`config.mk`:
```
export PLATFORM = ihp-sg13g2
export DESIGN_NAME = multicycle_ctrl
export DESIGN_NICKNAME = d
export VERILOG_FILES = /design/src/rtl/ctrl_pkg.sv /design/src/rtl/ctrl_decode.sv /design/src/rtl/multicycle_ctrl.sv
export SDC_FILE = /design/constraint.sdc
export NUM_CORES = 1
export LEC_CHECK = 0
export BUFFER_PORTS_ARGS = -buffer_cell sg13g2_buf_2
export CORE_UTILIZATION = 56
export CTS_BUF_LIST = sg13g2_buf_4
export DETAILED_ROUTE_END_ITERATION = 8
export HOLD_SLACK_MARGIN = 0.06
export PLACE_DENSITY_LB_ADDON = 0.12
export SYNTH_ARGS = -nofsm -noshare
export SYNTH_HDL_FRONTEND = slang
export SYNTH_SLANG_ARGS = --single-unit
export TNS_END_PERCENT = 1
```
`constraint.sdc`:
```
create_clock -name clk -period 1.5 [get_ports clk]
set_clock_uncertainty 0.1 [all_clocks]
set_input_delay 0.075 -clock clk [delete_from_list [all_inputs] [get_ports clk]]
set_output_delay 0.075 -clock clk [all_outputs]
set_load 0.02 [all_outputs]
```
`src/rtl/ctrl_pkg.sv`:
```
// ctrl_pkg: opcode values, datapath select encodings, FSM state and
// instruction-class types shared by the multi-cycle control unit.
package ctrl_pkg;

    // RV32I major opcodes (instr[6:0])
    localparam logic [6:0] OPC_LUI      = 7'b0110111;
    localparam logic [6:0] OPC_AUIPC    = 7'b0010111;
    localparam logic [6:0] OPC_OP_IMM   = 7'b0010011;
    localparam logic [6:0] OPC_OP       = 7'b0110011;
    localparam logic [6:0] OPC_JAL      = 7'b1101111;
    localparam logic [6:0] OPC_JALR     = 7'b1100111;
    localparam logic [6:0] OPC_BRANCH   = 7'b1100011;
    localparam logic [6:0] OPC_LOAD     = 7'b0000011;
    localparam logic [6:0] OPC_STORE    = 7'b0100011;
    localparam logic [6:0] OPC_MISC_MEM = 7'b0001111;
    localparam logic [6:0] OPC_SYSTEM   = 7'b1110011;

    // ALU operand select encodings
    localparam logic [1:0] ALU_IN1_RS1   = 2'd0;
    localparam logic [1:0] ALU_IN1_I_IMM = 2'd1;
    localparam logic [1:0] ALU_IN1_U_IMM = 2'd2;
    localparam logic       ALU_IN2_RS2   = 1'b0;
    localparam logic       ALU_IN2_PC    = 1'b1;

    // Controller state encoding (visible on the state output)
    typedef enum logic [2:0] {
        ST_FETCH  = 3'd0,
        ST_DECODE = 3'd1,
        ST_EXEC   = 3'd2,
        ST_MEM    = 3'd3,
        ST_WB     = 3'd4,
        ST_TRAP   = 3'd5
    } state_t;

    // Where an instruction goes after EXEC
    typedef enum logic [1:0] {
        CLS_WB     = 2'd0,  // ALU/jump result written back
        CLS_LOAD   = 2'd1,  // MEM then WB
        CLS_STORE  = 2'd2,  // MEM then retire
        CLS_RETIRE = 2'd3   // retire straight from EXEC
    } instr_class_t;

endpackage

```
`src/rtl/ctrl_decode.sv`:
```
// ctrl_decode: combinational opcode classifier producing the instruction
// class, decode flags, ALU operand selects and the illegal-opcode flag.
module ctrl_decode
    import ctrl_pkg::*;
(
    input  logic [6:0]   opcode,
    output instr_class_t cls,
    output logic         is_branch,
    output logic         is_jmp,
    output logic         link_reg,
    output logic [1:0]   alu_in1,
    output logic         alu_in2,
    output logic         illegal
);

    // Classify the opcode; unknown opcodes leave every flag cleared
    always_comb begin
        cls       = CLS_WB;
        is_branch = 1'b0;
        is_jmp    = 1'b0;
        link_reg  = 1'b0;
        alu_in1   = ALU_IN1_RS1;
        alu_in2   = ALU_IN2_RS2;
        illegal   = 1'b0;
        case (opcode)
            OPC_LUI:      alu_in1 = ALU_IN1_U_IMM;
            OPC_AUIPC: begin
                alu_in1 = ALU_IN1_U_IMM;
                alu_in2 = ALU_IN2_PC;
            end
            OPC_OP_IMM:   alu_in1 = ALU_IN1_I_IMM;
            OPC_OP:       cls     = CLS_WB;
            OPC_JAL:      is_jmp  = 1'b1;
            OPC_JALR: begin
                is_jmp   = 1'b1;
                link_reg = 1'b1;
                alu_in1  = ALU_IN1_I_IMM;
            end
            OPC_BRANCH: begin
                cls       = CLS_RETIRE;
                is_branch = 1'b1;
            end
            OPC_LOAD: begin
                cls     = CLS_LOAD;
                alu_in1 = ALU_IN1_I_IMM;
            end
            OPC_STORE:    cls = CLS_STORE;
            OPC_MISC_MEM: cls = CLS_RETIRE;
            OPC_SYSTEM:   cls = CLS_RETIRE;
            default:      illegal = 1'b1;
        endcase
    end

endmodule

```
`src/rtl/multicycle_ctrl.sv`:
```
// multicycle_ctrl: sequenced FETCH/DECODE/EXEC/MEM/WB control unit for the
// multi-cycle RV32I core, with illegal-opcode and memory-timeout trapping.
// Optional build macro CTRL_PERF_CNT_EN adds cycle_cnt and instret_cnt outputs.
module multicycle_ctrl #(
    parameter int unsigned ALU_LAT     = 1,
    parameter int unsigned MEM_TIMEOUT = 16
) (
    input  logic        clk,
    input  logic        rst_n,
    input  logic [6:0]  opcode,
    output logic        imem_req,
    input  logic        imem_ack,
    output logic        ir_we,
    output logic        dmem_req,
    output logic        dmem_we,
    input  logic        dmem_ack,
    output logic        pc_we,
    output logic        rd_w,
    output logic        is_branch,
    output logic        is_jmp,
    output logic        link_reg,
    output logic [1:0]  alu_in1,
    output logic        alu_in2,
    output logic        illegal,
    output logic        fault,
`ifdef CTRL_PERF_CNT_EN
    output logic [31:0] cycle_cnt,
    output logic [31:0] instret_cnt,
`endif
    output logic [2:0]  state
);

    import ctrl_pkg::*;

    localparam int unsigned EXEC_W = (ALU_LAT > 1) ? $clog2(ALU_LAT) : 1;
    localparam int unsigned WAIT_W = (MEM_TIMEOUT > 0) ? $clog2(MEM_TIMEOUT + 1) : 1;
    localparam logic [EXEC_W-1:0] EXEC_LOAD = EXEC_W'(ALU_LAT - 1);
    localparam logic [WAIT_W-1:0] WAIT_LAST = (MEM_TIMEOUT > 0) ? WAIT_W'(MEM_TIMEOUT - 1) : '0;

    state_t            state_q;
    state_t            state_d;
    instr_class_t      cls_q;
    logic [EXEC_W-1:0] exec_cnt;
    logic [WAIT_W-1:0] wait_cnt;
    logic              timeout_hit;
    logic              ir_we_c;
    logic              pc_we_c;
    logic              rd_w_c;

    instr_class_t      dec_cls;
    logic              dec_is_branch;
    logic              dec_is_jmp;
    logic              dec_link_reg;
    logic [1:0]        dec_alu_in1;
    logic              dec_alu_in2;
    logic              dec_illegal;

    ctrl_decode u_decode (
        .opcode    (opcode),
        .cls       (dec_cls),
        .is_branch (dec_is_branch),
        .is_jmp    (dec_is_jmp),
        .link_reg  (dec_link_reg),
        .alu_in1   (dec_alu_in1),
        .alu_in2   (dec_alu_in2),
        .illegal   (dec_illegal)
    );

    // The wait counter is about to reach MEM_TIMEOUT without an ack
    assign timeout_hit = (MEM_TIMEOUT != 0) && (wait_cnt == WAIT_LAST);

    // Next-state logic, Moore request outputs and raw strobes
    always_comb begin
        state_d  = state_q;
        imem_req = 1'b0;
        dmem_req = 1'b0;
        dmem_we  = 1'b0;
        ir_we_c  = 1'b0;
        pc_we_c  = 1'b0;
        rd_w_c   = 1'b0;
        case (state_q)
            ST_FETCH: begin
                imem_req = 1'b1;
                if (imem_ack) begin
                    ir_we_c = 1'b1;
                    state_d = ST_DECODE;
                end else if (timeout_hit) begin
                    state_d = ST_TRAP;
                end
            end
            ST_DECODE: state_d = dec_illegal ? ST_TRAP : ST_EXEC;
            ST_EXEC: begin
                if (exec_cnt == '0) begin
                    case (cls_q)
                        CLS_LOAD, CLS_STORE: state_d = ST_MEM;
                        CLS_RETIRE: begin
                            pc_we_c = 1'b1;
                            state_d = ST_FETCH;
                        end
                        default: state_d = ST_WB;
                    endcase
                end
            end
            ST_MEM: begin
                dmem_req = 1'b1;
                dmem_we  = (cls_q == CLS_STORE);
                if (dmem_ack) begin
                    if (cls_q == CLS_STORE) begin
                        pc_we_c = 1'b1;
                        state_d = ST_FETCH;
                    end else begin
                        state_d = ST_WB;
                    end
                end else if (timeout_hit) begin
                    state_d = ST_TRAP;
                end
            end
            ST_WB: begin
                rd_w_c  = 1'b1;
                pc_we_c = 1'b1;
                state_d = ST_FETCH;
            end
            ST_TRAP: state_d = ST_TRAP;
            default: state_d = ST_FETCH;
        endcase
    end

    // Strobes are suppressed in a reset cycle so an abandoned instruction never retires
    assign ir_we = ir_we_c & rst_n;
    assign pc_we = pc_we_c & rst_n;
    assign rd_w  = rd_w_c & rst_n;
    assign state = state_q;

    // State register, EXEC latency counter, ack-wait counter and sticky fault
    always_ff @(posedge clk) begin
        if (!rst_n) begin
            state_q  <= ST_FETCH;
            exec_cnt <= '0;
            wait_cnt <= '0;
            fault    <= 1'b0;
        end else begin
            state_q <= state_d;
            if (state_q == ST_DECODE) begin
                exec_cnt <= EXEC_LOAD;
            end else if (state_q == ST_EXEC && exec_cnt != '0) begin
                exec_cnt <= exec_cnt - EXEC_W'(1);
            end
            if (state_d != state_q) begin
                wait_cnt <= '0;
            end else if (MEM_TIMEOUT != 0 && (state_q == ST_FETCH || state_q == ST_MEM)) begin
                wait_cnt <= wait_cnt + WAIT_W'(1);
            end
            if (state_d == ST_TRAP) begin
                fault <= 1'b1;
            end
        end
    end

    // Decode flags and selects captured in DECODE, held for the whole instruction
    always_ff @(posedge clk) begin
        if (!rst_n) begin
            cls_q     <= CLS_WB;
            is_branch <= 1'b0;
            is_jmp    <= 1'b0;
            link_reg  <= 1'b0;
            alu_in1   <= ALU_IN1_RS1;
            alu_in2   <= ALU_IN2_RS2;
            illegal   <= 1'b0;
        end else if (state_q == ST_DECODE) begin
            cls_q     <= dec_cls;
            is_branch <= dec_is_branch;
            is_jmp    <= dec_is_jmp;
            link_reg  <= dec_link_reg;
            alu_in1   <= dec_alu_in1;
            alu_in2   <= dec_alu_in2;
            if (dec_illegal) begin
                illegal <= 1'b1;
            end
        end
    end

`ifdef CTRL_PERF_CNT_EN
    // Free-running performance counters, wrapping modulo 2^32
    always_ff @(posedge clk) begin
        if (!rst_n) begin
            cycle_cnt   <= '0;
            instret_cnt <= '0;
        end else begin
            if (state_q != ST_TRAP) begin
                cycle_cnt <= cycle_cnt + 32'd1;
            end
            if (pc_we) begin
                instret_cnt <= instret_cnt + 32'd1;
            end
        end
    end
`endif

endmodule

```
==> results of run 1 <==
## metal layers
layer   vias to the layer above  part of all wire, %  track usage (%)
Metal1                      635                    -                -
Metal2                      520                   53             18.6
Metal3                       45                   42             10.2
Metal4                        0                  5.3            0.421
Metal5                        -                    0                0
## per-stage QoR
step | instances | TNS [ns] | util (%)
after floorplan | 168 | 0 | -
after detailed placement | 197 | 0 | 68.4
after global placement | 197 | 0 | 68.4
final | 209 | 0 | 73.5
after CTS | 209 | 0 | 73.1
after global routing | 209 | -0.0114 | 73.5
## critical path: cells and delay by family, from the launching register on
kind / cells / cell delay, ns
compound gates: 1 / 0.10
buf+inv: 3 / 0.36
simple gates: 3 / 0.31
flops: 1 / 0.22
## kinds of logic after synthesis
kind of cell    count (synthesis)
xor+xnor                        7
compound gates                 34
simple gates                   73
other cells                     1
flops                          19
buf+inv                        16
## power by group through the flow
stage	combinational [mW]	clock, mW	sequential [mW]
2_1_floorplan	0.220	0	0.813
3_3_place_gp	0.317	0	0.801
3_5_place_dp	0.322	0	0.803
4_1_cts	0.334	0.248	0.795
5_1_grt	0.381	0.275	0.802
6_report	0.339	0.244	0.797
## cells in the mapped netlist, drive strengths merged
cell type / n / share of area, %
inv: 11 / 3.3
buf: 5 / 2.9
a221oi: 3 / 2.0
tiehi: 1 / 0.33
xor2: 4 / 2.6
xnor2: 3 / 2.0
a21o: 3 / 1.7
and4: 1 / 0.74
nand4: 4 / 2.0
nor3: 11 / 5.5
nand2b: 5 / 2.3
nor2: 18 / 5.9
nor4: 4 / 2.0
nand2: 14 / 4.8
a21oi: 12 / 5.0
a22oi: 6 / 3.0
or3: 1 / 0.58
dfrbpq: 19 / 42
or2: 2 / 0.83
o21ai: 10 / 4.1
nand3b: 3 / 1.7
and2: 1 / 0.41
nand3: 3 / 1.2
nor2b: 6 / 2.6
## layout make-up
class,count,area share [%]
tie,19,5.01
sequential,19,33.8
clock inverter,1,0.198
multi-input combinational,114,41.2
timing repair buffer,40,14.5
inverter,11,2.64
clock buffer,5,2.64
## path summary, 6_finish.rpt
| kind | depth (start not counted) | start | slack (ns) | end |
|---|---|---|---|---|
| worst max-delay path | 7 | state[0]$_SDFF_PN0_ | 0.13 | pc_we |
| worst max register to register | 6 | state[2]$_SDFF_PN0_ | 0.29 | fault$_SDFFE_PN0P_ |
| worst min register to register | 2 | illegal$_SDFFE_PN0P_ | 0.20 | illegal$_SDFFE_PN0P_ |
| worst min-delay path | 4 | opcode[2] | 0.09 | alu_in1[0]$_SDFFE_PN0P_ |
## repair_timing
action,in CTS,in global routing
hold buffers,6,0
endpoints found under the setup margin,0,1
gates resized for setup,0,3
endpoints found under the hold margin,8,0
==> results.py, run 1 <==
metrics = {
    "yosys": {
        "synth-xor-area-share_pct": 4.62,
        "avgSynthCellArea_sq_um": 14.6,
        "yosys-mux-area-fraction_pct": 0,
        "synth_cell_types": 32,
        "synthSimpleGateAreaFrac_pct": 30.7,
        "yosysSeqAreaShare_pct": 42.4,
        "synth-seq-cells": 19,
        "synthCells": 150,
        "synth-compound-area-share_pct": 15.8,
        "synth_area_sq_um": 2200,
        "yosys_warnings": 1,
        "synth_comb_area_leader": "simple AND/OR/NAND/NOR gates",
    },
    "floorplan": {
        "dieArea_sq_um": 9530,
        "tapCellCount": 0,
        "ios": 28,
        "fp.dieH_um": 97.6,
        "coreArea_sq_um": 3740,
        "die_x_um": 97.6,
        "placement_rows": 16,
        "start_util_pct": 58.7,
    },
    "drt": {
        "metal2Wirelength_um": 2340,
        "route.metal4.wl_um": 233,
        "routedWlPerCell_um": 21.1,
        "routed_wl_um": 4410,
        "num_vias": 1200,
        "drt_iter0_markers": 65,
        "ant_nets": 0,
        "routed_via_density": 5.74,
        "dr.pass1.iters": 4,
        "drc_errors": 0,
        "wl_metal3_um": 1840,
    },
    "power": {
        "power.density_nw_per_um2": 501,
        "switching_share_pct": 26.1,
        "total_power_mw": 1.38,
        "intPower_mw": 1.02,
        "leakage_nw": 74.9,
        "ir_drop_mv": 6.80,
        "pwr-share-clk_pct": 17.7,
        "p_sw_mw": 0.360,
        "pwr-share-seq_pct": 57.8,
        "pwr-share-comb_pct": 24.6,
    },
    "grt": {
        "grt_pass1_vias": 1186,
        "grt_usage_pct": 7.01,
        "grt_max_degree": 9,
        "grt_pass1_wl_um": 7200,
        "gr-total-overflow": 0,
        "antenna_found_initial": 0,
    },
    "clocking": {
        "cts.sinks": 19,
        "numCtsBuffers": 5,
        "clk_pin_slew_ns": 0.04,
        "cts_htree_levels": 2,
        "cts-root-buf": "buf_4",
        "cts_buffer_depth": 2,
        "cts_setup_buffers": 0,
        "clock_latency_ns": 0.19,
        "cts_tree": "built",
    },
    "place": {
        "place.port_buffers": 27,
        "placed_area_sq_um": 2560,
        "post-dp-hpwl_um": 3380,
        "dp_slack_ns": 0.272,
        "place_congestion": 0.473,
    },
    "hold_path": {
        "hp-class": "in -> reg",
    },
    "timing": {
        "drv_fanout": 0,
        "timing.final.ws_setup_ns": 0.131,
        "slew_viol_final": 0,
        "hold_violations": 0,
        "finalCritPeriodShare_pct": 91.3,
        "setup_viol": 0,
        "fmax_mhz": 730,
        "relSlewSlack_pct": 89.2,
        "worst_pin_slew_ns": 0.271,
        "worst_hold_slack_ns": 0.0930,
        "min_period_ns": 1.37,
    },
    "worst_setup_path": {
        "cpMaxStageDelayCell": "dfrbpq_1",
        "slowest_delay_ns": 0.22,
        "crit_path_end_kind": "primary output",
        "path_cells": "buf_2 > buf_1 > nand2_1 > nor4_2 > a22oi_1 > nor2_1 > buf_2",
        "path_max_fanout": 7,
        "crit_required_ns": 1.32,
        "critical_path_class": "reg -> out",
        "critPathLaunchType": "flop",
        "critPathArrivalTime_ns": 1.19,
        "cp_common_cell": "buf_2",
    },
    "final_layout": {
        "drive_above_1_share_pct": 21.1,
        "top_register": "wait_cnt",
        "layout.nets": 221,
        "fillers": 190,
        "syn2layout_area_growth_pct": 25.3,
        "most-common-layout-cells": "buf_2 (30), dfrbpq_1 (19), tiehi (19), nor2_1 (18), nand2_1 (13)",
        "seq_area_sq_um": 931,
        "diodes": 0,
        "multi_input_area_sq_um": 1130,
        "largest_reg_flops": 5,
        "final_area_sq_um": 2750,
        "final_common_cell": "buf_2",
    },
    "job": {
        "maxCapViolations": 0,
    },
    "outcome": {
        "status": "complete, no violations",
    },
}
Note: power is estimated with default switching activity, not from simulation.
==> inputs of run 2 (changes only) <==
--- a/config.mk
+++ b/config.mk
@@ -6,8 +6,11 @@
 export NUM_CORES = 1
 export LEC_CHECK = 0
 export BUFFER_PORTS_ARGS = -buffer_cell sg13g2_buf_2
-export CORE_UTILIZATION = 56
+export CELL_PAD_IN_SITES_DETAIL_PLACEMENT = 1
+export CELL_PAD_IN_SITES_GLOBAL_PLACEMENT = 1
+export CORE_UTILIZATION = 44
 export CTS_BUF_LIST = sg13g2_buf_4
+export CTS_CLUSTER_SIZE = 7
 export DETAILED_ROUTE_END_ITERATION = 8
 export HOLD_SLACK_MARGIN = 0.06
 export PLACE_DENSITY_LB_ADDON = 0.12
==> run 2 against run 1 <==
  * Utilization decreased by 16 points
  * Total power is 0.10% lower
  * Sequential power hardly changed
  * Critical path type unchanged
  * Largest cell class unchanged
==> results.py, run 2 (synthesis gave the netlist of run 1 again) <==
metrics = {
    "floorplan": {
        "dieArea_sq_um": 11200,
        "ios": 28,
        "fp.dieH_um": 106,
        "die_x_um": 106,
        "tapCellCount": 0,
        "coreArea_sq_um": 4770,
        "start_util_pct": 46.1,
        "placement_rows": 18,
    },
    "worst_setup_path": {
        "worstReg2RegStart": "state[1]$_SDFF_PN0_",
        "crit_path_end_kind": "primary output",
        "cpMaxStageDelayCell": "dfrbpq_1",
        "crit_end": "pc_we",
        "path_cells": "buf_4 > nor2b_2 > nand4_1 > o21ai_1 > a22oi_1 > nor2_1 > buf_2",
        "reg2reg_depth": 5,
        "r2r-end": "cls_q[1]$_SDFFE_PN0P_",
        "path_max_fanout": 8,
        "regToRegSetupSlack_ns": 0.24,
        "cp_top_family": "simple AND/OR/NAND/NOR gates",
        "crit_required_ns": 1.32,
        "crit_cells": 7,
        "critical_path_class": "reg -> out",
        "critPathLaunchType": "flop",
        "slowest_delay_ns": 0.25,
        "worstSetupStartpoint": "state[1]$_SDFF_PN0_",
        "critPathArrivalTime_ns": 1.22,
        "critPathBufInv": 2,
    },
    "timing": {
        "min_period_ns": 1.39,
        "worst_pin_slew_ns": 0.287,
        "tns_ns": 0,
        "slew_viol_final": 0,
        "drv_fanout": 0,
        "fmax_mhz": 719,
        "worst_hold_slack_ns": 0.0909,
        "setup_viol": 0,
        "finalCritPeriodShare_pct": 92.7,
        "relSlewSlack_pct": 88.6,
        "hold_violations": 0,
    },
    "power": {
        "total_power_mw": 1.38,
        "leakage_nw": 115,
        "ir_drop_mv": 3.49,
        "power.density_nw_per_um2": 503,
    },
    "drt": {
        "routed_via_density": 5.84,
        "dr.pass1.iters": 4,
        "drc_errors": 0,
        "drt_iter0_markers": 89,
        "routed_wl_um": 4960,
        "routedWlPerCell_um": 23.8,
        "ant_nets": 0,
        "num_vias": 1214,
    },
    "final_layout": {
        "fin_cells": 208,
        "layout.nets": 220,
        "final_common_cell": "buf_2",
        "fin_util_pct": 57.4,
        "largest_reg_flops": 5,
        "top_register": "wait_cnt",
        "diodes": 0,
        "fillers": 357,
        "syn2layout_area_growth_pct": 24.6,
        "most-common-layout-cells": "buf_2 (27), dfrbpq_1 (19), tiehi (19), nor2_1 (18), nand2_1 (13)",
        "drive_above_1_share_pct": 20.2,
    },
    "hold_path": {
        "hp-class": "in -> reg",
    },
    "grt": {
        "grt_pass1_vias": 1262,
        "gr-total-overflow": 0,
        "grt_max_degree": 9,
        "grt_pass1_wl_um": 7980,
        "antenna_found_initial": 0,
        "grt_usage_pct": 6.60,
    },
    "clocking": {
        "cts.sinks": 19,
        "cts_buffer_depth": 2,
        "cts-root-buf": "buf_4",
        "cts_setup_buffers": 0,
        "clk_pin_slew_ns": 0.04,
        "cts_tree": "built",
        "clock_latency_ns": 0.19,
        "numCtsBuffers": 5,
        "cts_htree_levels": 2,
    },
    "outcome": {
        "status": "complete, no violations",
    },
    "place": {
        "place.port_buffers": 27,
        "post-place-cells": 197,
        "place_congestion": 0.471,
        "post-dp-hpwl_um": 3890,
    },
    "job": {
        "maxCapViolations": 0,
    },
}
run 2: routing by layer:
| layer | up-vias | GRT usage, % | wire length, um |
|---|---|---|---|
| Metal1 | 633 | - | - |
| Metal2 | 557 | 18.1 | 2890 |
| Metal3 | 24 | 9.40 | 1970 |
| Metal4 | 0 | 0 | 103 |
| Metal5 | - | 0 | 0 |
run 2: what timing repair did:
action | in CTS | in global routing
hold endpoints to repair | 6 | 0
setup endpoints to repair | 0 | 1
gates resized for setup | 0 | 3
hold buffers | 5 | 0
run 2: cell type report:
type / count / area (sq um) / area share [%]
Timing Repair Buffer: 39 / 385 / 14.0
Sequential cell: 19 / 931 / 34.0
Clock inverter: 1 / 5.44 / 0.199
Clock buffer: 5 / 72.6 / 2.65
Tie cell: 19 / 138 / 5.04
Multi-Input combinational cell: 114 / 1130 / 41.4
Inverter: 11 / 72.6 / 2.65
run 2: how the worst min path moves through the flow:
stage	startpoint	to	slack (ns)	cells after the start
after global routing	opcode[3]	alu_in1[1]$_SDFFE_PN0P_	0.11	4
after detailed placement	rst_n	state[0]$_SDFF_PN0_	0.18	3
final	opcode[2]	alu_in1[0]$_SDFFE_PN0P_	0.09	4
after global placement	illegal$_SDFFE_PN0P_	illegal$_SDFFE_PN0P_	0.18	2
after floorplan	rst_n	state[0]$_SDFF_PN0_	0.06	2
after CTS	opcode[3]	alu_in1[1]$_SDFFE_PN0P_	0.09	4
run 2: power breakdown:
| part | internal, mW | switching [mW] |
|---|---|---|
| registers | 0.759 | 0.0383 |
| clock network | 0.125 | 0.117 |
| logic | 0.130 | 0.208 |
| total | 1.01 | 0.364 |
run 2: worst register-to-register path, stage by stage, from the launching register on:
cell and delay [ns]:
dfrbpq_1 0.23, nand2b_1 0.16, nand2b_2 0.19, buf_1 0.17, nor3_1 0.18, a221oi_1 0.11
run 2: through the flow:
| step | cell area [sq um] | worst slack [ns] |
|---|---|---|
| 2_1_floorplan | 2330 | 0.187 |
| 3_3_place_gp | 2560 | 0.278 |
| 3_5_place_dp | 2560 | 0.250 |
| 4_1_cts | 2720 | 0.0185 |
| 5_1_grt | 2740 | -0.00384 |
| 6_report | 2740 | 0.110 |
==> inputs of run 3 (changes only) <==
--- a/config.mk
+++ b/config.mk
@@ -8,13 +8,14 @@
 export BUFFER_PORTS_ARGS = -buffer_cell sg13g2_buf_2
 export CELL_PAD_IN_SITES_DETAIL_PLACEMENT = 1
 export CELL_PAD_IN_SITES_GLOBAL_PLACEMENT = 1
-export CORE_UTILIZATION = 44
-export CTS_BUF_LIST = sg13g2_buf_4
+export CORE_UTILIZATION = 43
+export CTS_BUF_LIST = sg13g2_buf_16
 export CTS_CLUSTER_SIZE = 7
 export DETAILED_ROUTE_END_ITERATION = 8
 export HOLD_SLACK_MARGIN = 0.06
-export PLACE_DENSITY_LB_ADDON = 0.12
+export PLACE_DENSITY = 0.77
 export SYNTH_ARGS = -nofsm -noshare
 export SYNTH_HDL_FRONTEND = slang
+export SYNTH_HIERARCHICAL = 1
 export SYNTH_SLANG_ARGS = --single-unit
 export TNS_END_PERCENT = 1
==> run 3 against run 2 <==
  * Combinational power shrank 37%
  * Critical path type is now reg -> reg
  * Flip-flop and latch count stayed put
  * Critical endpoint is now wait_cnt[1]$_SDFFE_PP0P_
  * First-iteration DRC count shrank 75%
  * Largest cell class unchanged
==> results.py, run 3 <==
metrics = {
    "outcome": {
        "status": "complete, no violations",
    },
    "final_layout": {
        "layout.nets": 233,
        "most-common-layout-cells": "buf_2 (28), nand2_1 (19), dfrbpq_1 (19), tiehi (19), a21oi_1 (17)",
        "diodes": 0,
        "final_common_cell": "buf_2",
        "fin_cells": 221,
        "drive_above_1_share_pct": 19.0,
        "largest_reg_flops": 5,
        "fin_util_pct": 56.0,
        "top_register": "wait_cnt",
        "syn2layout_area_growth_pct": 27.2,
        "final_area_sq_um": 2940,
    },
    "yosys": {
        "synth_comb_area_leader": "simple AND/OR/NAND/NOR gates",
        "synth-compound-area-share_pct": 12.7,
        "synth_top_area_share_pct": 40.3,
        "synthCells": 162,
        "synth_area_sq_um": 2310,
        "avgSynthCellArea_sq_um": 14.2,
        "yosysSeqAreaShare_pct": 40.3,
        "ys_top_cells_by_count": "dfrbpq_1 (19), nand2_1 (19), a21oi_1 (17)",
        "synthSimpleGateAreaFrac_pct": 35.1,
        "synthTopCellsByArea": "dfrbpq_1 (40%), a21oi_1 (6.7%), nand2_1 (6.0%)",
        "synth_top_area_cell": "dfrbpq_1",
        "ys.flop_type": "dfrbpq_1",
        "synth-xor-area-share_pct": 4.40,
        "yosys-mux-area-fraction_pct": 0.865,
        "yosys_warnings": 4,
        "synth_cell_types": 35,
        "synth-seq-cells": 19,
    },
    "place": {
        "dp_slack_ns": 0.0623,
        "place_congestion": 0.475,
        "post-place-cells": 214,
        "place.port_buffers": 27,
        "placed_area_sq_um": 2690,
        "post-dp-hpwl_um": 3840,
    },
    "grt": {
        "antenna_found_initial": 0,
        "grt_pass1_wl_um": 8320,
        "grt_pass1_vias": 1354,
        "grt_max_degree": 9,
        "gr-total-overflow": 0,
        "grt_usage_pct": 6.23,
    },
    "worst_setup_path": {
        "cpMaxStageDelayCell": "dfrbpq_1",
        "crit_required_ns": 1.42,
        "path_max_fanout": 7,
        "critical_path_class": "reg -> reg",
        "critPathLaunchType": "flop",
        "critPathArrivalTime_ns": 1.30,
        "slowest_delay_ns": 0.25,
        "path_cells": "buf_1 > nor2b_1 > nand2_1 > and3_1 > a21o_1 > nand3_1 > buf_4 > nor2_1",
        "critPathBufInv": 2,
        "cp_top_family": "simple AND/OR/NAND/NOR gates",
        "crit_path_end_kind": "flop",
    },
    "timing": {
        "slew_viol_final": 0,
        "worst_pin_slew_ns": 0.242,
        "rsz0062_at_grt": "no",
        "relSlewSlack_pct": 90.4,
        "fmax_mhz": 722,
        "tns_ns": 0,
        "setup_viol": 0,
        "timing.final.ws_setup_ns": 0.115,
        "hold_violations": 0,
        "finalCritPeriodShare_pct": 92.3,
        "worst_hold_slack_ns": 0.108,
        "min_period_ns": 1.38,
        "drv_fanout": 0,
    },
    "clocking": {
        "clock_latency_ns": 0.13,
        "cts_htree_levels": 2,
        "cts_buffer_depth": 2,
        "cts_setup_buffers": 0,
        "numCtsBuffers": 5,
        "clk_pin_slew_ns": 0.02,
        "ctsResizeCount": 0,
        "cts_tree": "built",
        "cts.sinks": 19,
        "cts-root-buf": "buf_16",
    },
    "power": {
        "total_power_mw": 1.60,
        "power.density_nw_per_um2": 545,
        "ir_drop_mv": 3.71,
        "leakage_nw": 134,
    },
    "hold_path": {
        "hp-class": "in -> reg",
    },
    "drt": {
        "route.metal4.wl_um": 66,
        "ant_nets": 0,
        "metal2Wirelength_um": 2700,
        "num_vias": 1234,
        "routed_wl_um": 4820,
        "drt_iter0_markers": 22,
        "wl_metal3_um": 2050,
        "routedWlPerCell_um": 21.8,
        "routed_via_density": 5.58,
        "dr.pass1.iters": 4,
        "drc_errors": 0,
    },
    "floorplan": {
        "placement_rows": 19,
        "fp.dieH_um": 108,
        "coreArea_sq_um": 5240,
        "die_x_um": 108,
        "dieArea_sq_um": 11700,
        "ios": 28,
        "tapCellCount": 0,
        "start_util_pct": 44.0,
    },
    "job": {
        "maxCapViolations": 0,
    },
}
[run 3: area by class of cell]
class,instances,area [sq um]
Fill cell,388,2300
Multi-Input combinational cell,128,1230
Sequential cell,19,931
Timing Repair Buffer,40,357
Clock buffer,5,227
Tie cell,19,138
Inverter,9,50.8
Clock inverter,1,5.44
[run 3: path summary, 6_finish.rpt]
| check | from | endpoint | slack, ns | cells after the start |
|---|---|---|---|---|
| min | opcode[4] | is_branch$_SDFFE_PN0P_ | 0.11 | 4 |
| min reg2reg | fault$_SDFFE_PN0P_ | fault$_SDFFE_PN0P_ | 0.18 | 2 |
| max reg2reg | state[0]$_SDFF_PN0_ | wait_cnt[1]$_SDFFE_PP0P_ | 0.12 | 8 |
| max | state[0]$_SDFF_PN0_ | wait_cnt[1]$_SDFFE_PP0P_ | 0.12 | 8 |
[run 3: worst reg2reg max path, stage delays in order, from the launching register on]
cell and delay (ns):
dfrbpq_1 0.25, buf_1 0.17, nor2b_1 0.19, nand2_1 0.13, and3_1 0.13, a21o_1 0.11
nand3_1 0.05, buf_4 0.10, nor2_1 0.04
[run 3: cells by family (layout without fill, tap and decap cells)]
family,count (synthesis),count (layout)
simple gates,90,90
compound gates,30,30
flops,19,19
buf+inv,14,55
xor+xnor,7,7
other cells,1,19
mux,1,1
[run 3: power breakdown]
group | switching (mW) | internal [mW]
logic | 0.122 | 0.0908
clock network | 0.172 | 0.486
registers | 0.0127 | 0.717
total | 0.307 | 1.29
[run 3: routing by layer]
layer	part of all wire, %	vias up	track usage, %
Metal2	56	554	16.5
Metal1	-	662	-
Metal4	1.4	0	0
Metal3	43	18	9.41
Metal5	0	-	0
[run 3: what timing repair did]
action	CTS	global route
endpoints found under the hold margin	2	0
endpoints found under the setup margin	0	0
hold buffers	1	0
